This run uses the IHP SG13G2 PDK with a modified .lib file. The gates' delay, capacitance and power values were changed, so the results differ from those of the original IHP SG13G2. The other PDK files (.lef, .gds, wire RC) are unchanged.

File: src/rtl/alu_pkg.sv
`default_nettype none
// ============================================================================
// Module      : alu_pkg
// Description : Opcode constants and controller state encoding shared by the
//               sequential ALU and its multiplier.
// Revision    : 1.0 - initial release
// ============================================================================
package alu_pkg;

   localparam logic [2:0] OP_NOT = 3'b000;
   localparam logic [2:0] OP_OR  = 3'b001;
   localparam logic [2:0] OP_XOR = 3'b010;
   localparam logic [2:0] OP_AND = 3'b011;
   localparam logic [2:0] OP_MUL = 3'b100;
   localparam logic [2:0] OP_ADD = 3'b101;
   localparam logic [2:0] OP_SUB = 3'b110;
   localparam logic [2:0] OP_NOP = 3'b111;

   typedef enum logic [1:0] {
      ST_IDLE = 2'b00,
      ST_MUL  = 2'b01,
      ST_DONE = 2'b10
   } state_t;

endpackage
`default_nettype wire

File: src/rtl/alu_mul_seq.sv
`default_nettype none
// ============================================================================
// Module      : alu_mul_seq
// Description : Unsigned H x H shift-add multiplier, one partial product per
//               clock, exactly H steps after start. 'done' is high during the
//               cycle whose closing edge performs the final step, and
//               'product' then shows the value after that step, so the caller
//               can register the finished product on that same edge.
// Revision    : 1.0 - initial release
// ============================================================================
module alu_mul_seq
   import alu_pkg::*;
#(
   parameter int H = 4
) (
   input  logic           clk,
   input  logic           rst_n,
   input  logic           start,
   input  logic [H-1:0]   a,
   input  logic [H-1:0]   b,
   output logic           busy,
   output logic           done,
   output logic [2*H-1:0] product
);

   localparam int CW = $clog2(H + 1);

   logic [2*H-1:0] mcand;
   logic [2*H-1:0] acc;
   logic [2*H-1:0] step_acc;
   logic [H-1:0]   mplier;
   logic [CW-1:0]  count;

   // Accumulator value after the current step: add the shifted multiplicand when the current multiplier bit is set
   always_comb begin
      step_acc = acc;
      if (mplier[0]) begin
         step_acc = acc + mcand;
      end
   end

   // Operand capture on start, then one shift-add step per cycle while busy
   always_ff @(posedge clk or negedge rst_n) begin
      if (!rst_n) begin
         mcand  <= '0;
         mplier <= '0;
         acc    <= '0;
         count  <= '0;
         busy   <= 1'b0;
      end else if (start) begin
         mcand  <= {{H{1'b0}}, a};
         mplier <= b;
         acc    <= '0;
         count  <= CW'(H);
         busy   <= 1'b1;
      end else if (busy) begin
         acc    <= step_acc;
         mcand  <= mcand << 1;
         mplier <= mplier >> 1;
         count  <= count - CW'(1);
         if (count == CW'(1)) begin
            busy <= 1'b0;
         end
      end
   end

   assign done    = busy && (count == CW'(1));
   assign product = step_acc;

endmodule
`default_nettype wire

File: src/rtl/seq_alu.sv
`default_nettype none
// ============================================================================
// Module      : seq_alu
// Description : Handshaked ALU. Logic and add/sub operations complete in one
//               cycle; MUL runs an H-step shift-add multiply on the low
//               halves of the operands. Result and flags are held in
//               registers until the consumer accepts them.
// Revision    : 1.0 - initial release
// ============================================================================
module seq_alu
   import alu_pkg::*;
#(
   parameter int WIDTH = 8
) (
   input  logic             clk,
   input  logic             rst_n,
   input  logic             in_valid,
   output logic             in_ready,
   input  logic [WIDTH-1:0] a,
   input  logic [WIDTH-1:0] b,
   input  logic [2:0]       opcode,
   output logic             out_valid,
   input  logic             out_ready,
   output logic [WIDTH-1:0] result,
   output logic             flag_z,
   output logic             flag_c,
   output logic             flag_v
);

   localparam int H = WIDTH / 2;

   generate
      if ((WIDTH < 4) || ((WIDTH % 2) != 0)) begin : g_width_check
         $error("seq_alu: WIDTH must be even and >= 4");
      end
   endgenerate

   logic             rst_meta;
   logic             rst_sync_n;
   logic             armed;
   state_t           state;
   state_t           state_next;
   logic             in_accept;
   logic             mul_start;
   logic             mul_busy;
   logic             mul_done;
   logic [WIDTH-1:0] mul_product;
   logic [WIDTH:0]   sum;
   logic [WIDTH:0]   diff;
   logic [WIDTH-1:0] alu_res;
   logic             alu_c;
   logic             alu_v;

   // Reset asserts asynchronously and releases two clock edges after rst_n rises
   always_ff @(posedge clk or negedge rst_n) begin
      if (!rst_n) begin
         rst_meta   <= 1'b0;
         rst_sync_n <= 1'b0;
      end else begin
         rst_meta   <= 1'b1;
         rst_sync_n <= rst_meta;
      end
   end

   // Holds off input acceptance until the synchronised reset has fully released
   always_ff @(posedge clk or negedge rst_sync_n) begin
      if (!rst_sync_n) begin
         armed <= 1'b0;
      end else begin
         armed <= 1'b1;
      end
   end

   assign in_ready  = (state == ST_IDLE) && armed && !mul_busy;
   assign out_valid = (state == ST_DONE);
   assign in_accept = in_valid && in_ready;
   assign mul_start = in_accept && (opcode == OP_MUL);

   alu_mul_seq #(
      .H (H)
   ) u_mul (
      .clk     (clk),
      .rst_n   (rst_sync_n),
      .start   (mul_start),
      .a       (a[H-1:0]),
      .b       (b[H-1:0]),
      .busy    (mul_busy),
      .done    (mul_done),
      .product (mul_product)
   );

   // Controller state register
   always_ff @(posedge clk or negedge rst_sync_n) begin
      if (!rst_sync_n) begin
         state <= ST_IDLE;
      end else begin
         state <= state_next;
      end
   end

   // Next-state: accept in IDLE, wait out the multiplier, hold in DONE until taken
   always_comb begin
      state_next = state;
      case (state)
         ST_IDLE: begin
            if (in_accept) begin
               state_next = (opcode == OP_MUL) ? ST_MUL : ST_DONE;
            end
         end
         ST_MUL: begin
            if (mul_done) begin
               state_next = ST_DONE;
            end
         end
         ST_DONE: begin
            if (out_ready) begin
               state_next = ST_IDLE;
            end
         end
         default: state_next = ST_IDLE;
      endcase
   end

   // Single-cycle operations; the borrow of a-b is the top bit of the widened difference
   always_comb begin
      sum     = {1'b0, a} + {1'b0, b};
      diff    = {1'b0, a} - {1'b0, b};
      alu_res = '0;
      alu_c   = 1'b0;
      alu_v   = 1'b0;
      case (opcode)
         OP_NOT: alu_res = ~a;
         OP_OR:  alu_res = a | b;
         OP_XOR: alu_res = a ^ b;
         OP_AND: alu_res = a & b;
         OP_ADD: begin
            alu_res = sum[WIDTH-1:0];
            alu_c   = sum[WIDTH];
            alu_v   = (a[WIDTH-1] == b[WIDTH-1]) && (sum[WIDTH-1] != a[WIDTH-1]);
         end
         OP_SUB: begin
            alu_res = diff[WIDTH-1:0];
            alu_c   = diff[WIDTH];
            alu_v   = (a[WIDTH-1] != b[WIDTH-1]) && (diff[WIDTH-1] != a[WIDTH-1]);
         end
         default: alu_res = '0;
      endcase
   end

   // Output registers: loaded on acceptance (single-cycle ops) or on the final multiply step, held otherwise
   always_ff @(posedge clk or negedge rst_sync_n) begin
      if (!rst_sync_n) begin
         result <= '0;
         flag_z <= 1'b0;
         flag_c <= 1'b0;
         flag_v <= 1'b0;
      end else if (in_accept && (opcode != OP_MUL)) begin
         result <= alu_res;
         flag_z <= (alu_res == '0);
         flag_c <= alu_c;
         flag_v <= alu_v;
      end else if ((state == ST_MUL) && mul_done) begin
         result <= mul_product;
         flag_z <= (mul_product == '0);
         flag_c <= 1'b0;
         flag_v <= 1'b0;
      end
   end

endmodule
`default_nettype wire

File: config.mk
export PLATFORM = ihp-sg13g2
export DESIGN_NAME = seq_alu
export DESIGN_NICKNAME = d
export VERILOG_FILES = /design/src/rtl/alu_pkg.sv /design/src/rtl/alu_mul_seq.sv /design/src/rtl/seq_alu.sv
export SDC_FILE = /design/constraint.sdc
export NUM_CORES = 1
export LEC_CHECK = 0
export BUFFER_PORTS_ARGS = -buffer_cell sg13g2_buf_2
export CORE_ASPECT_RATIO = 0.7
export CORE_MARGIN = 24
export CORE_UTILIZATION = 30
export CTS_CLUSTER_DIAMETER = 40
export DETAILED_ROUTE_END_ITERATION = 16
export GPL_ROUTABILITY_DRIVEN = 0
export LIB_FILES = /design/modified/sg13g2_stdcell_typ_1p20V_25C.lib
export SYNTH_ARGS = -nofsm -noshare
export SYNTH_HDL_FRONTEND = slang
export SYNTH_HIERARCHICAL = 1
export SYNTH_SLANG_ARGS = --single-unit
File: constraint.sdc
create_clock -name clk -period 3.13 [get_ports clk]
set_clock_uncertainty 0.2 [all_clocks]
set_input_delay 0.313 -clock clk [delete_from_list [all_inputs] [get_ports clk]]
set_output_delay 0.313 -clock clk [all_outputs]
set_load 0.05 [all_outputs]
File: ihp-sg13g2_excerpts/config.mk
# From ihp-sg13g2/config.mk (excerpt)
# A value set with ?= is a default, which the design's own settings replace.
export DONT_USE_CELLS += \
sg13g2_lgcp_1 \
sg13g2_sighold \
sg13g2_slgcp_1 \
sg13g2_dfrbp_2
export CORE_MARGIN ?= 17.5
export PLACE_DENSITY ?= 0.65
export MIN_ROUTING_LAYER    ?= Metal2
export MAX_ROUTING_LAYER    ?= Metal5
File: ihp-sg13g2_excerpts/tech.lef
# From ihp-sg13g2/lef/sg13g2_tech.lef (excerpt)
LAYER Metal2
  TYPE ROUTING ;
  DIRECTION VERTICAL ;
  PITCH 0.48 ;
  WIDTH 0.20 ;
END Metal2
LAYER Metal3
  TYPE ROUTING ;
  DIRECTION HORIZONTAL ;
  PITCH 0.42 ;
  WIDTH 0.20 ;
END Metal3
LAYER Metal4
  TYPE ROUTING ;
  DIRECTION VERTICAL ;
  PITCH 0.48 ;
  WIDTH 0.20 ;
END Metal4
LAYER Metal5
  TYPE ROUTING ;
  DIRECTION HORIZONTAL ;
  PITCH 0.42 ;
  WIDTH 0.20 ;
END Metal5
# From ihp-sg13g2/lef/sg13g2_stdcell.lef (excerpt)
SITE CoreSite
  CLASS CORE ;
  SIZE 0.48 BY 3.78 ;
END CoreSite
File: ihp-sg13g2_excerpts/setRC.tcl
# From ihp-sg13g2/setRC.tcl (excerpt)
# Resistance in kohm and capacitance in pF, per um of wire. Final timing uses extracted values instead.
set_layer_rc -layer Metal2 -resistance 2.53519E-03 -capacitance 1.69121E-04
set_layer_rc -layer Metal3 -resistance 1.54329E-03 -capacitance 1.82832E-04
set_layer_rc -layer Metal4 -resistance 6.31424E-04 -capacitance 1.66454E-04
set_layer_rc -layer Metal5 -resistance 6.84051E-04 -capacitance 8.57431E-05
set_wire_rc -signal -resistance 2.07259E-03 -capacitance 1.73072E-04
set_wire_rc -clock -resistance 2.48603E-03 -capacitance 1.44812E-04
File: ihp-sg13g2_excerpts/modified/cells.lib
/* modified .lib (not the original values) */
/* Excerpt of the modified library that the flow read. Cells: for some kinds of gate, the type with
   the most instances after synthesis of run 1. It also covers part of the worst setup path after
   layout of run 1. Delay tables are given for some arcs of that path, cut to the rows and columns
   near its slews and loads. Where several tables fit an arc's edges, the slowest sets its delay;
   tables that set no delay on this path are left out. Further tables are examples, with their first
   few index points only. Other cells, attributes and tables are omitted. */
/* /design/modified/sg13g2_stdcell_typ_1p20V_25C.lib (modified) */
library (sg13g2_stdcell_typ_1p20V_25C) {
  delay_model : table_lookup;
  capacitive_load_unit (1,pf);
  leakage_power_unit : "1pW";
  time_unit : "1ns";
  voltage_unit : "1V";
  nom_voltage : 1.2;
  power_lut_template (POWER_7x7ds1) {
    variable_1 : input_transition_time;
    variable_2 : total_output_net_capacitance;
  }
  lu_table_template (TIMING_DELAY_7x7ds1) {
    variable_1 : input_net_transition;
    variable_2 : total_output_net_capacitance;
  }
  power_lut_template (passive_POWER_7x1ds1) {
    variable_1 : input_transition_time;
  }
  cell (sg13g2_a21o_1) {
    area : 12.7008;
    pin (X) {
      direction : "output";
      function : "((A1*A2)+B1)";
      timing () {
        related_pin : "A2";
        timing_sense : positive_unate;
        timing_type : combinational;
        when : "!B1";
        cell_rise (TIMING_DELAY_7x7ds1) {
          index_1 ("0.0966, 0.174");
          index_2 ("0.001, 0.0234, 0.039");
          values ( \
            "0.0872541, 0.139802, 0.17229", \
            "0.105207, 0.158565, 0.191106" \
          );
        }
      }
    }
    pin (A1) {
      direction : "input";
      capacitance : 0.00328827;
    }
    pin (A2) {
      direction : "input";
      capacitance : 0.00339688;
    }
    pin (B1) {
      direction : "input";
      capacitance : 0.00318427;
    }
  }
  cell (sg13g2_a21oi_1) {
    area : 9.072;
    cell_leakage_power : 160.268;
    pin (Y) {
      direction : "output";
      function : "!((A1*A2)+B1)";
    }
    pin (A1) {
      direction : "input";
      capacitance : 0.00364684;
    }
    pin (A2) {
      direction : "input";
      capacitance : 0.00368988;
    }
    pin (B1) {
      direction : "input";
      capacitance : 0.00348273;
    }
  }
  cell (sg13g2_a221oi_1) {
    area : 14.5152;
    pin (Y) {
      direction : "output";
      function : "!((A1*A2)+(B1*B2)+C1)";
      timing () {
        related_pin : "A1";
        timing_sense : negative_unate;
        timing_type : combinational;
        when : "(A2 * !B1 * !B2 * !C1)";
        cell_fall (TIMING_DELAY_7x7ds1) {
          index_1 ("0.0186, 0.0966");
          index_2 ("0.001, 0.0234");
          values ( \
            "0.0379703, 0.112037", \
            "0.0646987, 0.143207" \
          );
        }
      }
    }
    pin (A1) {
      direction : "input";
      capacitance : 0.00358953;
    }
    pin (A2) {
      direction : "input";
      capacitance : 0.00363299;
    }
    pin (B1) {
      direction : "input";
      capacitance : 0.00353868;
    }
    pin (B2) {
      direction : "input";
      capacitance : 0.00365491;
    }
    pin (C1) {
      direction : "input";
      capacitance : 0.00345564;
    }
  }
  cell (sg13g2_and2_1) {
    area : 9.072;
    cell_leakage_power : 282.101;
    pin (X) {
      direction : "output";
      function : "(A*B)";
      timing () {
        related_pin : "A";
        timing_sense : positive_unate;
        timing_type : combinational;
        cell_rise (TIMING_DELAY_7x7ds1) {
          index_1 ("0.0186, 0.0966");
          index_2 ("0.001, 0.0234, 0.039");
          values ( \
            "0.052375, 0.106715, 0.14124", \
            "0.0778049, 0.132914, 0.167379" \
          );
        }
      }
    }
    pin (A) {
      direction : "input";
      capacitance : 0.00213575;
    }
    pin (B) {
      direction : "input";
      capacitance : 0.00213034;
    }
  }
  cell (sg13g2_buf_1) {
    area : 7.2576;
    cell_leakage_power : 232.769;
    pin (X) {
      direction : "output";
      function : "A";
      timing () {
        related_pin : "A";
        timing_sense : positive_unate;
        timing_type : combinational;
        cell_rise (TIMING_DELAY_7x7ds1) {
          index_1 ("0.0186, 0.0966");
          index_2 ("0.001, 0.0234, 0.039, 0.0648");
          values ( \
            "0.0482099, 0.111856, 0.154124, 0.223894", \
            "0.0804851, 0.144751, 0.187089, 0.256749" \
          );
        }
      }
    }
    pin (A) {
      direction : "input";
      capacitance : 0.0026708;
    }
  }
  cell (sg13g2_dfrbpq_1) {
    area : 48.9888;
    cell_leakage_power : 622.83;
    pin (Q) {
      direction : "output";
      function : "IQ";
      timing () {
        related_pin : "CLK";
        timing_sense : non_unate;
        timing_type : rising_edge;
        cell_rise (TIMING_DELAY_7x7ds1) {
          index_1 ("0.0186, 0.0966");
          index_2 ("0.001, 0.0234, 0.039");
          values ( \
            "0.173506, 0.245927, 0.294008", \
            "0.21521, 0.288269, 0.336479" \
          );
        }
      }
    }
    pin (CLK) {
      direction : "input";
      capacitance : 0.00238192;
      internal_power () {
        rise_power (passive_POWER_7x1ds1) {
          index_1 ("0.0186, 0.0966, 0.174");
          values ( \
            "0.0112677, 0.0108737, 0.0109006" \
          );
        }
      }
    }
    pin (D) {
      direction : "input";
      capacitance : 0.00122087;
    }
    pin (RESET_B) {
      direction : "input";
      capacitance : 0.00437453;
    }
    ff (IQ,IQN) {
      clear : "RESET_B'";
      clocked_on : "CLK";
      next_state : "D";
    }
  }
  cell (sg13g2_inv_1) {
    area : 5.4432;
    cell_leakage_power : 66.7834;
    pin (Y) {
      direction : "output";
      function : "!(A)";
      timing () {
        related_pin : "A";
        timing_sense : negative_unate;
        timing_type : combinational;
        cell_rise (TIMING_DELAY_7x7ds1) {
          index_1 ("0.0186, 0.0966");
          index_2 ("0.001, 0.0234");
          values ( \
            "0.0185082, 0.0764072", \
            "0.0358501, 0.114641" \
          );
        }
      }
    }
    pin (A) {
      direction : "input";
      capacitance : 0.00229396;
    }
  }
  cell (sg13g2_mux2_1) {
    area : 18.144;
    cell_leakage_power : 374.435;
    pin (X) {
      direction : "output";
      function : "(!S*A0)+(S*A1)";
      timing () {
        related_pin : "S";
        timing_sense : negative_unate;
        timing_type : combinational;
        when : "(A0 * !A1)";
        cell_rise (TIMING_DELAY_7x7ds1) {
          index_1 ("0.0186, 0.0966, 0.174, 0.3294");
          index_2 ("0.001, 0.0234, 0.039");
          values ( \
            "0.12134, 0.194044, 0.239911", \
            "0.156306, 0.229119, 0.275001", \
            "0.178052, 0.250838, 0.296637", \
            "0.208916, 0.28177, 0.327634" \
          );
        }
      }
    }
    pin (A0) {
      direction : "input";
      capacitance : 0.00233566;
    }
    pin (A1) {
      direction : "input";
      capacitance : 0.00242307;
    }
    pin (S) {
      direction : "input";
      capacitance : 0.00424226;
    }
  }
  cell (sg13g2_nand2_1) {
    area : 7.2576;
    cell_leakage_power : 160.054;
    pin (Y) {
      direction : "output";
      function : "!(A*B)";
      timing () {
        related_pin : "A";
        timing_sense : negative_unate;
        timing_type : combinational;
        cell_fall (TIMING_DELAY_7x7ds1) {
          index_1 ("0.0966, 0.174, 0.3294");
          index_2 ("0.001, 0.0234");
          values ( \
            "0.0709278, 0.221903", \
            "0.0881354, 0.269605", \
            "0.111668, 0.344588" \
          );
        }
      }
      internal_power () {
        related_pin : "B";
        rise_power (POWER_7x7ds1) {
          index_1 ("0.0186, 0.0966");
          index_2 ("0.001, 0.0234");
          values ( \
            "0.00182224, 0.00196007", \
            "0.00167973, 0.0018329" \
          );
        }
      }
    }
    pin (A) {
      direction : "input";
      capacitance : 0.0034054;
    }
    pin (B) {
      direction : "input";
      capacitance : 0.00351418;
    }
  }
  cell (sg13g2_nor2_1) {
    area : 7.2576;
    cell_leakage_power : 79.6066;
    pin (Y) {
      direction : "output";
      function : "!(A+B)";
      internal_power () {
        related_pin : "B";
        rise_power (POWER_7x7ds1) {
          index_1 ("0.0186, 0.0966");
          index_2 ("0.001, 0.0234, 0.039");
          values ( \
            "0.00231879, 0.0027525, 0.0027551", \
            "0.0022322, 0.00248956, 0.00252643" \
          );
        }
      }
    }
    pin (A) {
      direction : "input";
      capacitance : 0.00364882;
    }
    pin (B) {
      direction : "input";
      capacitance : 0.00350287;
    }
  }
  cell (sg13g2_nor4_1) {
    area : 10.8864;
    pin (Y) {
      direction : "output";
      function : "!(A+B+C+D)";
      timing () {
        related_pin : "A";
        timing_sense : negative_unate;
        timing_type : combinational;
        cell_rise (TIMING_DELAY_7x7ds1) {
          index_1 ("0.0186, 0.0966");
          index_2 ("0.001, 0.0234");
          values ( \
            "0.113553, 0.37495", \
            "0.138338, 0.4005" \
          );
        }
      }
    }
    pin (A) {
      direction : "input";
      capacitance : 0.0035841;
    }
    pin (B) {
      direction : "input";
      capacitance : 0.0036036;
    }
    pin (C) {
      direction : "input";
      capacitance : 0.0035668;
    }
    pin (D) {
      direction : "input";
      capacitance : 0.00339911;
    }
  }
  cell (sg13g2_o21ai_1) {
    area : 9.072;
    cell_leakage_power : 240.616;
    pin (Y) {
      direction : "output";
      function : "!((A1+A2)*B1)";
      timing () {
        related_pin : "A1";
        timing_sense : negative_unate;
        timing_type : combinational;
        cell_rise (TIMING_DELAY_7x7ds1) {
          index_1 ("0.0186, 0.0966");
          index_2 ("0.0234, 0.039");
          values ( \
            "0.243753, 0.360773", \
            "0.279075, 0.396402" \
          );
        }
      }
    }
    pin (A1) {
      direction : "input";
      capacitance : 0.00360756;
    }
    pin (A2) {
      direction : "input";
      capacitance : 0.00357444;
    }
    pin (B1) {
      direction : "input";
      capacitance : 0.0034343;
    }
  }
  cell (sg13g2_or2_1) {
    area : 9.072;
    cell_leakage_power : 237.833;
    pin (X) {
      direction : "output";
      function : "(A+B)";
      timing () {
        related_pin : "A";
        timing_sense : positive_unate;
        timing_type : combinational;
        cell_rise (TIMING_DELAY_7x7ds1) {
          index_1 ("0.0186, 0.0966");
          index_2 ("0.001, 0.0234");
          values ( \
            "0.0614397, 0.133352", \
            "0.101948, 0.174431" \
          );
        }
      }
    }
    pin (A) {
      direction : "input";
      capacitance : 0.00254281;
    }
    pin (B) {
      direction : "input";
      capacitance : 0.00236603;
    }
  }
  cell (sg13g2_tiehi) {
    area : 7.2576;
    cell_leakage_power : 76.0666;
    pin (L_HI) {
      direction : "output";
      function : "1";
    }
  }
  cell (sg13g2_xnor2_1) {
    area : 14.5152;
    cell_leakage_power : 325.261;
    pin (Y) {
      direction : "output";
      function : "!(A^B)";
      timing () {
        related_pin : "A";
        timing_sense : non_unate;
        timing_type : combinational;
        cell_rise (TIMING_DELAY_7x7ds1) {
          index_1 ("0.0186, 0.0966, 0.174");
          index_2 ("0.001, 0.0234");
          values ( \
            "0.0609236, 0.208785", \
            "0.0917703, 0.244813", \
            "0.110933, 0.275931" \
          );
        }
      }
    }
    pin (A) {
      direction : "input";
      capacitance : 0.00522826;
    }
    pin (B) {
      direction : "input";
      capacitance : 0.00473213;
    }
  }
}
Results with the modified .lib:
* After elaboration in Yosys (flattened, before gate mapping)
Cells that the tools add are included.
** Storage, ports and cells
- Register bits :: 40
- Bits of input ports :: 23
- Output and inout bits :: 13
- Word-level logic and storage cells :: 82
** Cells by class
- $add $sub $neg :: 4
- Equal/unequal tests :: 17
- Multiplexer cells :: 27
- Bitwise logic cells :: 4
- Reductions and logical operators :: 17
** Operators with widths (count)
- $mux W8 :: 7
- $pmux W8 S6 :: 1
- $logic_not A8 Y1 :: 2
- $add A8 B8 Y9 :: 1
- $eq A3 B3 Y1 const B :: 3
- $logic_and A1 B1 Y1 :: 9
- $sub A8 B8 Y9 :: 1
- $add A8 B8 Y8 :: 1
- $and A8 B8 Y8 :: 1
- $mux W1 :: 8
- $mux W2 :: 4
- $mux W4 :: 2
- $not A8 Y8 :: 1
- $or A8 B8 Y8 :: 1
- $xor A8 B8 Y8 :: 1
- $eq A3 B1 Y1 const B :: 2
- $eq A3 B2 Y1 const B :: 2
- $mux W3 :: 2
- $pmux W2 S3 :: 1
- $ne A2 B2 Y1 const B :: 2
- $pmux W1 S2 :: 2
- $reduce_bool A2 Y1 :: 2
- $logic_not A3 Y1 :: 1
- $ne A1 B1 Y1 :: 3
- 9 further kinds :: 9

* Depth between registers and ports, before layout
Gate-level depths: netlist of run 1.
- Depth after elaboration :: 6
- Depth in mapped cells :: 11
- Depth with buffers taken out :: 11

* Hierarchy
Netlist of run 1, hierarchy kept.
** By module, submodules not included
- seq_alu :: times used 1, cells an instance 290, area an instance 3367.2 sq um, sequential area each 783.8 sq um
- alu_mul_seq :: times used 1, cells an instance 203, area an instance 2877.5 sq um, sequential area each 1175.7 sq um

* Worst setup path after synthesis of run 1
No wires, ideal clock.
- Kind :: flip-flop to flip-flop
- From :: reg state[1]
- To :: reg u_mul.acc[7]
- Setup time :: 0.154 ns
- Data arrival time :: 2.076 ns
- Required time :: 2.776 ns
- Slack :: 0.700 ns
- Stages on the path, launching flop included :: 9
- Buffers on the path :: 0
- Period minus slack after synthesis :: 2.430 ns
- Cell sequence :: dfrbpq_1 > nor4_1 > nand2_1 > nor2b_1 > inv_1 > nand2_1 > nor2_1 > a22oi_1 > nand4_1
** Between the ends
- Cells in the longest elaborated chain, start to end :: 6
- Elaborated cells on any way between the ends :: 7
- Classes of those cells :: mux: 1; reduce/logical: 6
** Ends and longest elaborated chain
- start, declared :: line seq_alu.sv:41 : state_t state;
- start signal, assigned :: line seq_alu.sv:97 : state <= state_next;
- $logic_not A2 Y1 (*) :: line seq_alu.sv:74 : assign in_ready = (state == ST_IDLE) && armed && !mul_busy;
- $logic_and A1 B1 Y1 (*) (2 in a row) :: line seq_alu.sv:74
- via in_ready :: line seq_alu.sv:18 : output logic in_ready,
- $logic_and A1 B1 Y1 (*) :: line seq_alu.sv:76 : assign in_accept = in_valid && in_ready;
- $logic_and A1 B1 Y1 (*) :: line seq_alu.sv:77 : assign mul_start = in_accept && (opcode == OP_MUL);
- via mul_start :: line seq_alu.sv:44 : logic mul_start;
- $mux W8 / $reduce_bool A2 Y1 (equally long branches)
- end signal, assigned :: line alu_mul_seq.sv:57 : acc <= step_acc;
- end, declared :: line alu_mul_seq.sv:29 : logic [2*H-1:0] acc;
Mark *: on every way through the listed nets, which the timed path passes. The rest lies on a longest branch.
A chain may end at the register's enable or synchronous reset.

* Worst setup path in the final report of run 1
- From :: in b[2]
- To :: reg flag_z
** Between the ends
- Cells in the longest elaborated chain, start to end :: 4
- Elaborated cells on any way between the ends :: 8
- Classes of those cells :: add/sub: 2; mux: 2; bitwise: 3; reduce/logical: 1
** Ends and longest elaborated chain
- start, declared :: line seq_alu.sv:20 : input logic [WIDTH-1:0] b,
- $sub A8 B8 Y9 (tied with other cells) :: line seq_alu.sv:127 : diff = {1'b0, a} - {1'b0, b};
- $pmux W8 S6 (*) :: line seq_alu.sv:131 : case (opcode)
- $logic_not A8 Y1 (*) :: line seq_alu.sv:159 : flag_z <= (alu_res == '0);
- $mux W1 (*) :: line seq_alu.sv:157 : end else if (in_accept && (opcode != OP_MUL)) begin
- end signal, assigned :: line seq_alu.sv:159
- end signal, assigned :: line seq_alu.sv:164 : flag_z <= (mul_product == '0);
- end, declared :: line seq_alu.sv:25 : output logic flag_z,
Every way passes the cells marked *; elsewhere a longest branch is shown, timed or not.

* Cells and area after synthesis of run 1, for the excerpt's cell types
** Instances and area
- nand2_1 :: count 68, total area 493.5 sq um
- nor2_1 :: count 61, total area 442.7 sq um
- o21ai_1 :: count 47, total area 426.4 sq um
- dfrbpq_1 :: count 40, total area 1959.6 sq um
- a21oi_1 :: count 36, total area 326.6 sq um
- inv_1 :: count 27, total area 147.0 sq um
- a221oi_1 :: count 19, total area 275.8 sq um
- buf_1 :: count 19, total area 137.9 sq um
- and2_1 :: count 18, total area 163.3 sq um
- mux2_1 :: count 15, total area 272.2 sq um
- xnor2_1 :: count 13, total area 188.7 sq um
- a21o_1 :: count 13, total area 165.1 sq um
- or2_1 :: count 9, total area 81.6 sq um
- nor4_1 :: count 4, total area 43.5 sq um
- tiehi :: count 1, total area 7.3 sq um
- types not in the excerpt (17) :: count 103, total area 1113.6 sq um
- all cells :: count 493, total area 6244.7 sq um

* Cell delays on the worst setup path of the routed design of run 1
Loads are pin plus wire capacitance. Wire resistance can move a delay away from a plain table lookup.
** Start of the path
- Kind :: input port to flip-flop
- Input arrival :: 0.3130 ns
** Arcs
- buf_2 :: timing arc A->X, transitions rise->rise, wire delay to the input 0.0000 ns, input slew 0.0001 ns, fanout 5, load capacitance 0.0201 pF, cell delay 0.0740 ns
- buf_1 :: timing arc A->X, transitions rise->rise, wire delay to the input 0.0001 ns, input slew 0.0486 ns, fanout 6, load capacitance 0.0265 pF, cell delay 0.1326 ns
- nand2_1 :: timing arc A->Y, transitions rise->fall, wire delay to the input 0.0004 ns, input slew 0.1106 ns, fanout 1, load capacitance 0.0042 pF, cell delay 0.0962 ns
- a221oi_1 :: timing arc A1->Y, transitions fall->rise, wire delay to the input 0.0000 ns, input slew 0.0684 ns, fanout 3, load capacitance 0.0179 pF, cell delay 0.2053 ns
- o21ai_1 :: timing arc A2->Y, transitions rise->fall, wire delay to the input 0.0003 ns, input slew 0.2094 ns, fanout 2, load capacitance 0.0094 pF, cell delay 0.1386 ns
- o21ai_1 :: timing arc A1->Y, transitions fall->rise, wire delay to the input 0.0000 ns, input slew 0.0922 ns, fanout 6, load capacitance 0.0348 pF, cell delay 0.3619 ns
- o21ai_1 :: timing arc A1->Y, transitions rise->fall, wire delay to the input 0.0013 ns, input slew 0.3969 ns, fanout 3, load capacitance 0.0155 pF, cell delay 0.2361 ns
- mux2_1 :: timing arc S->X, transitions fall->rise, wire delay to the input 0.0002 ns, input slew 0.1674 ns, fanout 1, load capacitance 0.0046 pF, cell delay 0.1878 ns
- a221oi_1 :: timing arc A1->Y, transitions rise->fall, wire delay to the input 0.0000 ns, input slew 0.0400 ns, fanout 2, load capacitance 0.0102 pF, cell delay 0.0764 ns
- nor4_1 :: timing arc A->Y, transitions fall->rise, wire delay to the input 0.0000 ns, input slew 0.0767 ns, fanout 1, load capacitance 0.0045 pF, cell delay 0.1728 ns
- a21o_1 :: timing arc A2->X, transitions rise->rise, wire delay to the input 0.0000 ns, input slew 0.1458 ns, fanout 1, load capacitance 0.0018 pF, cell delay 0.1006 ns
** At the end point
- Data arrival time :: 2.0978 ns
- Required time :: 2.9764 ns
- Slack :: 0.8786 ns

Results with the modified .lib:
==> impl_results.md, run 1 <==
* Status: completed
* Avg Cell Area, Syn at 12.67 sq um
* Top cell type's share of synthesized area at 31.38%
* H-tree Lvls at 3
* Worst hold path class: register to register
* Drt first pass iters at 4
* Starting Density at 30.93%
* Critical Path Fanout Max at 6
* WS Path Type: primary input to register
* Synth-to-layout area growth at 9.791%
* Largest net degree at the start of global routing at 9
* Initial antenna violation count at 0
* Internal at 1377 uW
* Top Layer Used: Metal4
* Post_cts resized at 0
* Sequential power share at 51.6%
* Iter 0 DRT Violations at 344
* Vias/cell at 6.517
* Sink Count at 40
* #FFs+latches synth at 40
* DR WL/cell at 25.59 microns
* Final Non-Filler Cells at 553
* Worst endpoint required time at 2980 ps
* Clock transition at path regs at 30 ps
* Synthesized netlist cell count at 493
* RSZ-0062 raised after global routing: false
* Final Hold Viols at 0
* Final setup viols at 0
* Gate power share at 32.5%
* Leading cell type in the layout, fill and taps excluded: nand2_1
* Pins over their fanout limit at 0
* Die ar. at 0.03719 sq mm
* Area leader, netlist: dfrbpq_1
* Synth top area cells: dfrbpq_1 31%, nand2_1 7.9%, nor2_1 7.1%
* Core area at 0.02019 sq mm
* DRC at 0
* Post-CTS setup buffers at 0
* I/O Pins at 36
* Top_reg_cell synth: dfrbpq_1
* Critical path arrival at 2100 ps
* Rows at 31
* # hold bufs at CTS at 0
* # fillers at 1368
* Number of buffers added on ports at 35
* Crit path launch type: primary input
* Place WS at 694.7 ps
* Share of cells above drive strength 1 at 8.680%
* Hold Worst Slack at 12.17 ps
* Yosys warning total at 4
* Final nets at 578
* Setup_tns at 0 ps
* Final period utilization at 71.93%
* CTS tree: done
* Worst slew pin tran at 396.9 ps
* Sw frac at 33.78%
* First-pass GRT wire length at 22870 microns
* Crit. End Element: register
* Clk pwr share at 15.9%
* GRT Total Usage at 5.202%
* Sw Pwr at 702.8 uW
* Die Width at 220.5 microns
* Routed WL at 14150 microns
* Post-Syn Area at 0.006245 sq mm
* Tapcells at 0
* Setup ws final at 878.6 ps
* Die H at 168.7 microns
* CTS Root Buffer Type: buf_8
* Metal4 WL at 443 microns
* Fin crit period at 2251 ps
* Wire length on Metal2 at 6341 microns
* Vias in the first global route at 3657
* Synth unique cells at 32
* GRT overflow at 0
* Clock Latency Late Sink at 170 ps
* Antenna-violating nets left at 0
* Cts bufs inserted at 9
* Metal3 Routed Length at 7366 microns
* Dpl hpwl at 11580 microns
* Max Slew Vio Count at 0
* Post-synthesis sequential area ratio at 31.38%
* Max rail drop VDD at 3280 uV
* Slew headroom at 84.17%
* Leak pwr at 1.144 uW
* PD cells at 303.4 mW/mm^2
* Max Freq at 0.4442 GHz
* Most frequent cells in the layout: 68 x nand2_1, 61 x nor2_1, 47 x o21ai_1
* Vias at 3604
* Clock tree buffer depth at 2
* Inserted Diodes at 0
* Max cap viols at 0
* Placed cells at 544
cell type report:
type,count,area [sq um],share of cell area (%)
clock buffer,9,212.3,3.096
inverter,27,147.0,2.143
multi-input combinational,403,3937,57.42
sequential,40,1960,28.58
tie,2,14.52,0.2117
timing repair buffer,72,586.1,8.547
metal layers:
metal / vias up / GRT usage (%)
Metal2: 1659 / 10.96
Metal4: 0 / 0
Metal1: 1856 / -
Metal3: 89 / 9.899
Metal5: - / 0
critical path, cell delays in order:
cell	delay, ps
buf_2	70
buf_1	130
nand2_1	100
a221oi_1	210
o21ai_1	140
o21ai_1	360
o21ai_1	240
mux2_1	190
a221oi_1	80
nor4_1	170
a21o_1	100
path summary, 6_finish.rpt:
check	from	endpoint	slack (ps)	depth (start not counted)
min reg2reg	rst_meta	rst_sync_n	10	0
min	rst_meta	rst_sync_n	10	0
max reg2reg	u_mul/mcand[0]	flag_z	1040	11
max	b[2]	flag_z	880	11
min in group asynchronous	rst_n	rst_meta	120	1
max in group asynchronous	rst_sync_n	result[4]	1980	2
logic make-up (layout without fill, tap and decap cells):
group	after synthesis	count (layout)	share of synthesized area, %
DFF	40	40	31.38
xor gates and xnor gates	23	23	5.346
AOI/OAI and AO/OA	127	127	21.20
and+or+nand+nor	238	238	32.13
muxes	15	15	4.358
buffers and inverters	49	108	5.462
other	1	2	0.1162
Yosys cell counts (all sizes together), types with 14 or more instances:
cell,instances
and2,18
nand3,19
dfrbpq,40
o21ai,47
nor3,17
nor2,62
buf,22
a221oi,19
inv,27
nand2,68
nor2b,14
a21oi,36
mux2,15
through the flow:
stage	util [%]	instance area [sq um]	power, uW
floorplan	-	6252	1539
global placement	32.91	6644	1734
detailed placement	32.91	6644	1755
CTS	33.96	6857	2090
global route	33.96	6857	2202
finish	33.96	6857	2081
power by group through the flow:
| stage | registers, uW | logic (uW) | clock network (uW) |
|---|---|---|---|
| final | 1070 | 676 | 330 |
| after global routing | 1100 | 750 | 355 |
| after CTS | 1080 | 677 | 337 |
| after detailed placement | 1080 | 673 | 0 |
| after global placement | 1080 | 658 | 0 |
| after floorplan | 1140 | 398 | 0 |
flip-flops by register name, indices dropped and copies added, names as in the netlist:
name / flops
rst_meta: 1
flag_z: 1
u_mul/busy: 1
state: 2
u_mul/count: 3
flag_c: 1
u_mul/acc: 8
u_mul/mcand: 8
result: 8
rst_sync_n: 1
flag_v: 1
armed: 1
u_mul/mplier: 4
Note: power is estimated with default switching activity, not from simulation.
==> inputs of run 2 (changes only) <==
- clock period: 3.13 -> 2.05 ns (I/O delays scaled with it)
Results with the modified .lib:
==> run 2 against run 1 <==
Worst hold slack better by 3.4 ps. Largest power group unchanged. Core utilization up 1.1 points. Final cell count up 4.9%. Highest routed layer unchanged. Largest cell class unchanged. Global-route usage up 0.11 points. Clock power up 52%. Setup slack worse by 760 ps.
==> impl_results.md, run 2 (synthesized netlist as in run 1, its figures left out) <==
* Worst slew pin tran at 300.1 ps (-96.82 ps)
* Slew headroom at 88.03% (+3.9 points)
* Max rail drop VDD at 13390 uV (+310%)
* DR WL/cell at 24.91 microns (-2.7%)
* Rows at 31 (unchanged)
* Share of cells above drive strength 1 at 9.138% (+0.46 points)
* First-pass GRT wire length at 23560 microns (+3.0%)
* Final Hold Viols at 0 (unchanged)
* Starting Density at 30.93% (unchanged)
* CTS tree: done
* GRT Total Usage at 5.309% (+0.11 points)
* Fin crit period at 1931 ps
* Most frequent cells in the layout: 68 x nand2_1, 61 x nor2_1, 59 x buf_1
* Drt first pass iters at 4 (unchanged)
* PD cells at 455.9 mW/mm^2 (+50%)
* CTS Root Buffer Type: buf_8
* Vias/cell at 6.262 (-3.9%)
* Number of buffers added on ports at 35 (unchanged)
* Max cap viols at 0 (unchanged)
* Final Power at 3228 uW (+55%)
* Critical path arrival at 1780 ps (-320 ps)
* Clock Latency Late Sink at 170 ps (about the same)
* Largest net degree at the start of global routing at 9 (unchanged)
* Max Freq at 0.5179 GHz
* Inserted Diodes at 0 (unchanged)
* Die H at 168.7 microns (unchanged)
* H-tree Lvls at 3 (unchanged)
* DRC at 0 (unchanged)
* Worst endpoint required time at 1900 ps (-1080 ps)
* Post_cts resized at 0 (unchanged)
* Max Slew Vio Count at 0 (unchanged)
* Critical Path Fanout Max at 5 (-1)
* Setup_tns at 0 ps (unchanged)
* Sink Count at 40 (unchanged)
* Die Width at 220.5 microns (unchanged)
* Synth-to-layout area growth at 13.36%
* GRT overflow at 0 (unchanged)
* R2R Path Start: u_mul/mcand[1]
* Crit. End Element: register
* Hold Startpoint: rst_meta
* Worst hold path class: register to register
* Critical Path Start: u_mul/mcand[1]
* Antenna-violating nets left at 0 (unchanged)
* WS Path Type: register to register
* Leak pwr at 1.130 uW (-1.2%)
* Pins over their fanout limit at 0 (unchanged)
* Vias at 3632 (+0.78%)
* Final period utilization at 94.19%
* Dpl hpwl at 11900 microns (+2.7%)
* Initial antenna violation count at 0 (unchanged)
* Vias in the first global route at 3761 (+2.8%)
* Clock tree buffer depth at 2 (unchanged)
* Tapcells at 0 (unchanged)
* Routed WL at 14450 microns (+2.1%)
* Leading cell type in the layout, fill and taps excluded: nand2_1
* Hold Worst Slack at 15.59 ps (+3.425 ps)
* Final nets at 605 (+4.7%)
* Clock transition at path regs at 20 ps (about the same)
* I/O Pins at 36 (unchanged)
* Core area at 0.02019 sq mm (unchanged)
* Die ar. at 0.03719 sq mm (unchanged)
* Crit path launch type: register
* Final setup viols at 0 (unchanged)
* Cts bufs inserted at 9 (unchanged)
* Regs by FF count: result: 8 flops, u_mul/acc: 8 flops, u_mul/mcand: 8 flops
* Iter 0 DRT Violations at 370 (+7.6%)
* Status: completed
-- run 2: critical path: stages (launching register included) --
cell      delay [ps]
dfrbpq_1         240
a21o_1           110
a221oi_1         190
or3_1            150
a22oi_1           70
or2_1            130
o21ai_1           50
nand3_1          120
buf_2            120
nor4_1           120
nand3_1          170
a21oi_1           80
a21o_1            50
-- run 2: cell type report --
class	count	area, sq um
inverter	27	147.0
multi-input combinational	403	3948
sequential	40	1960
clock buffer	9	212.3
timing repair buffer	99	798.3
tie	2	14.52
fill	1363	13110
-- run 2: repair_timing --
item,CTS,global route
hold buffers,1,0
hold endpoints to repair,2,0
endpoints found under the setup margin,0,1
setup buffers,0,1
-- run 2: stage by stage --
step	util [%]	std cells	instance area (sq um)	worst slack (ps)
finish	35.06	580	7080	119.1
global route	35.06	580	7080	-1.237
CTS	35.02	579	7071	111.4
detailed placement	33.88	569	6842	38.34
global placement	33.88	569	6842	61.24
floorplan	-	494	6263	38.51
-- run 2: where the power goes --
group,internal [uW],total [uW],switching (uW)
clock network,305,503,197
logic,369,1100,729
registers,1460,1630,169
-- run 2: routing by layer --
metal	global-route usage (%)	wire [microns]
Metal5	0	0
Metal4	0	361
Metal3	9.843	7348
Metal2	11.51	6734
-- run 2: worst paths after layout --
| kind | depth (start not counted) | slack [ps] | end |
|---|---|---|---|
| max in group asynchronous | 2 | 900 | u_mul/mcand[4] |
| worst max-delay path | 12 | 120 | flag_z |
| worst max register to register | 12 | 120 | flag_z |
| worst min-delay path | 0 | 20 | rst_sync_n |
| worst min register to register | 0 | 20 | rst_sync_n |
| min in group asynchronous | 0 | 350 | flag_z |
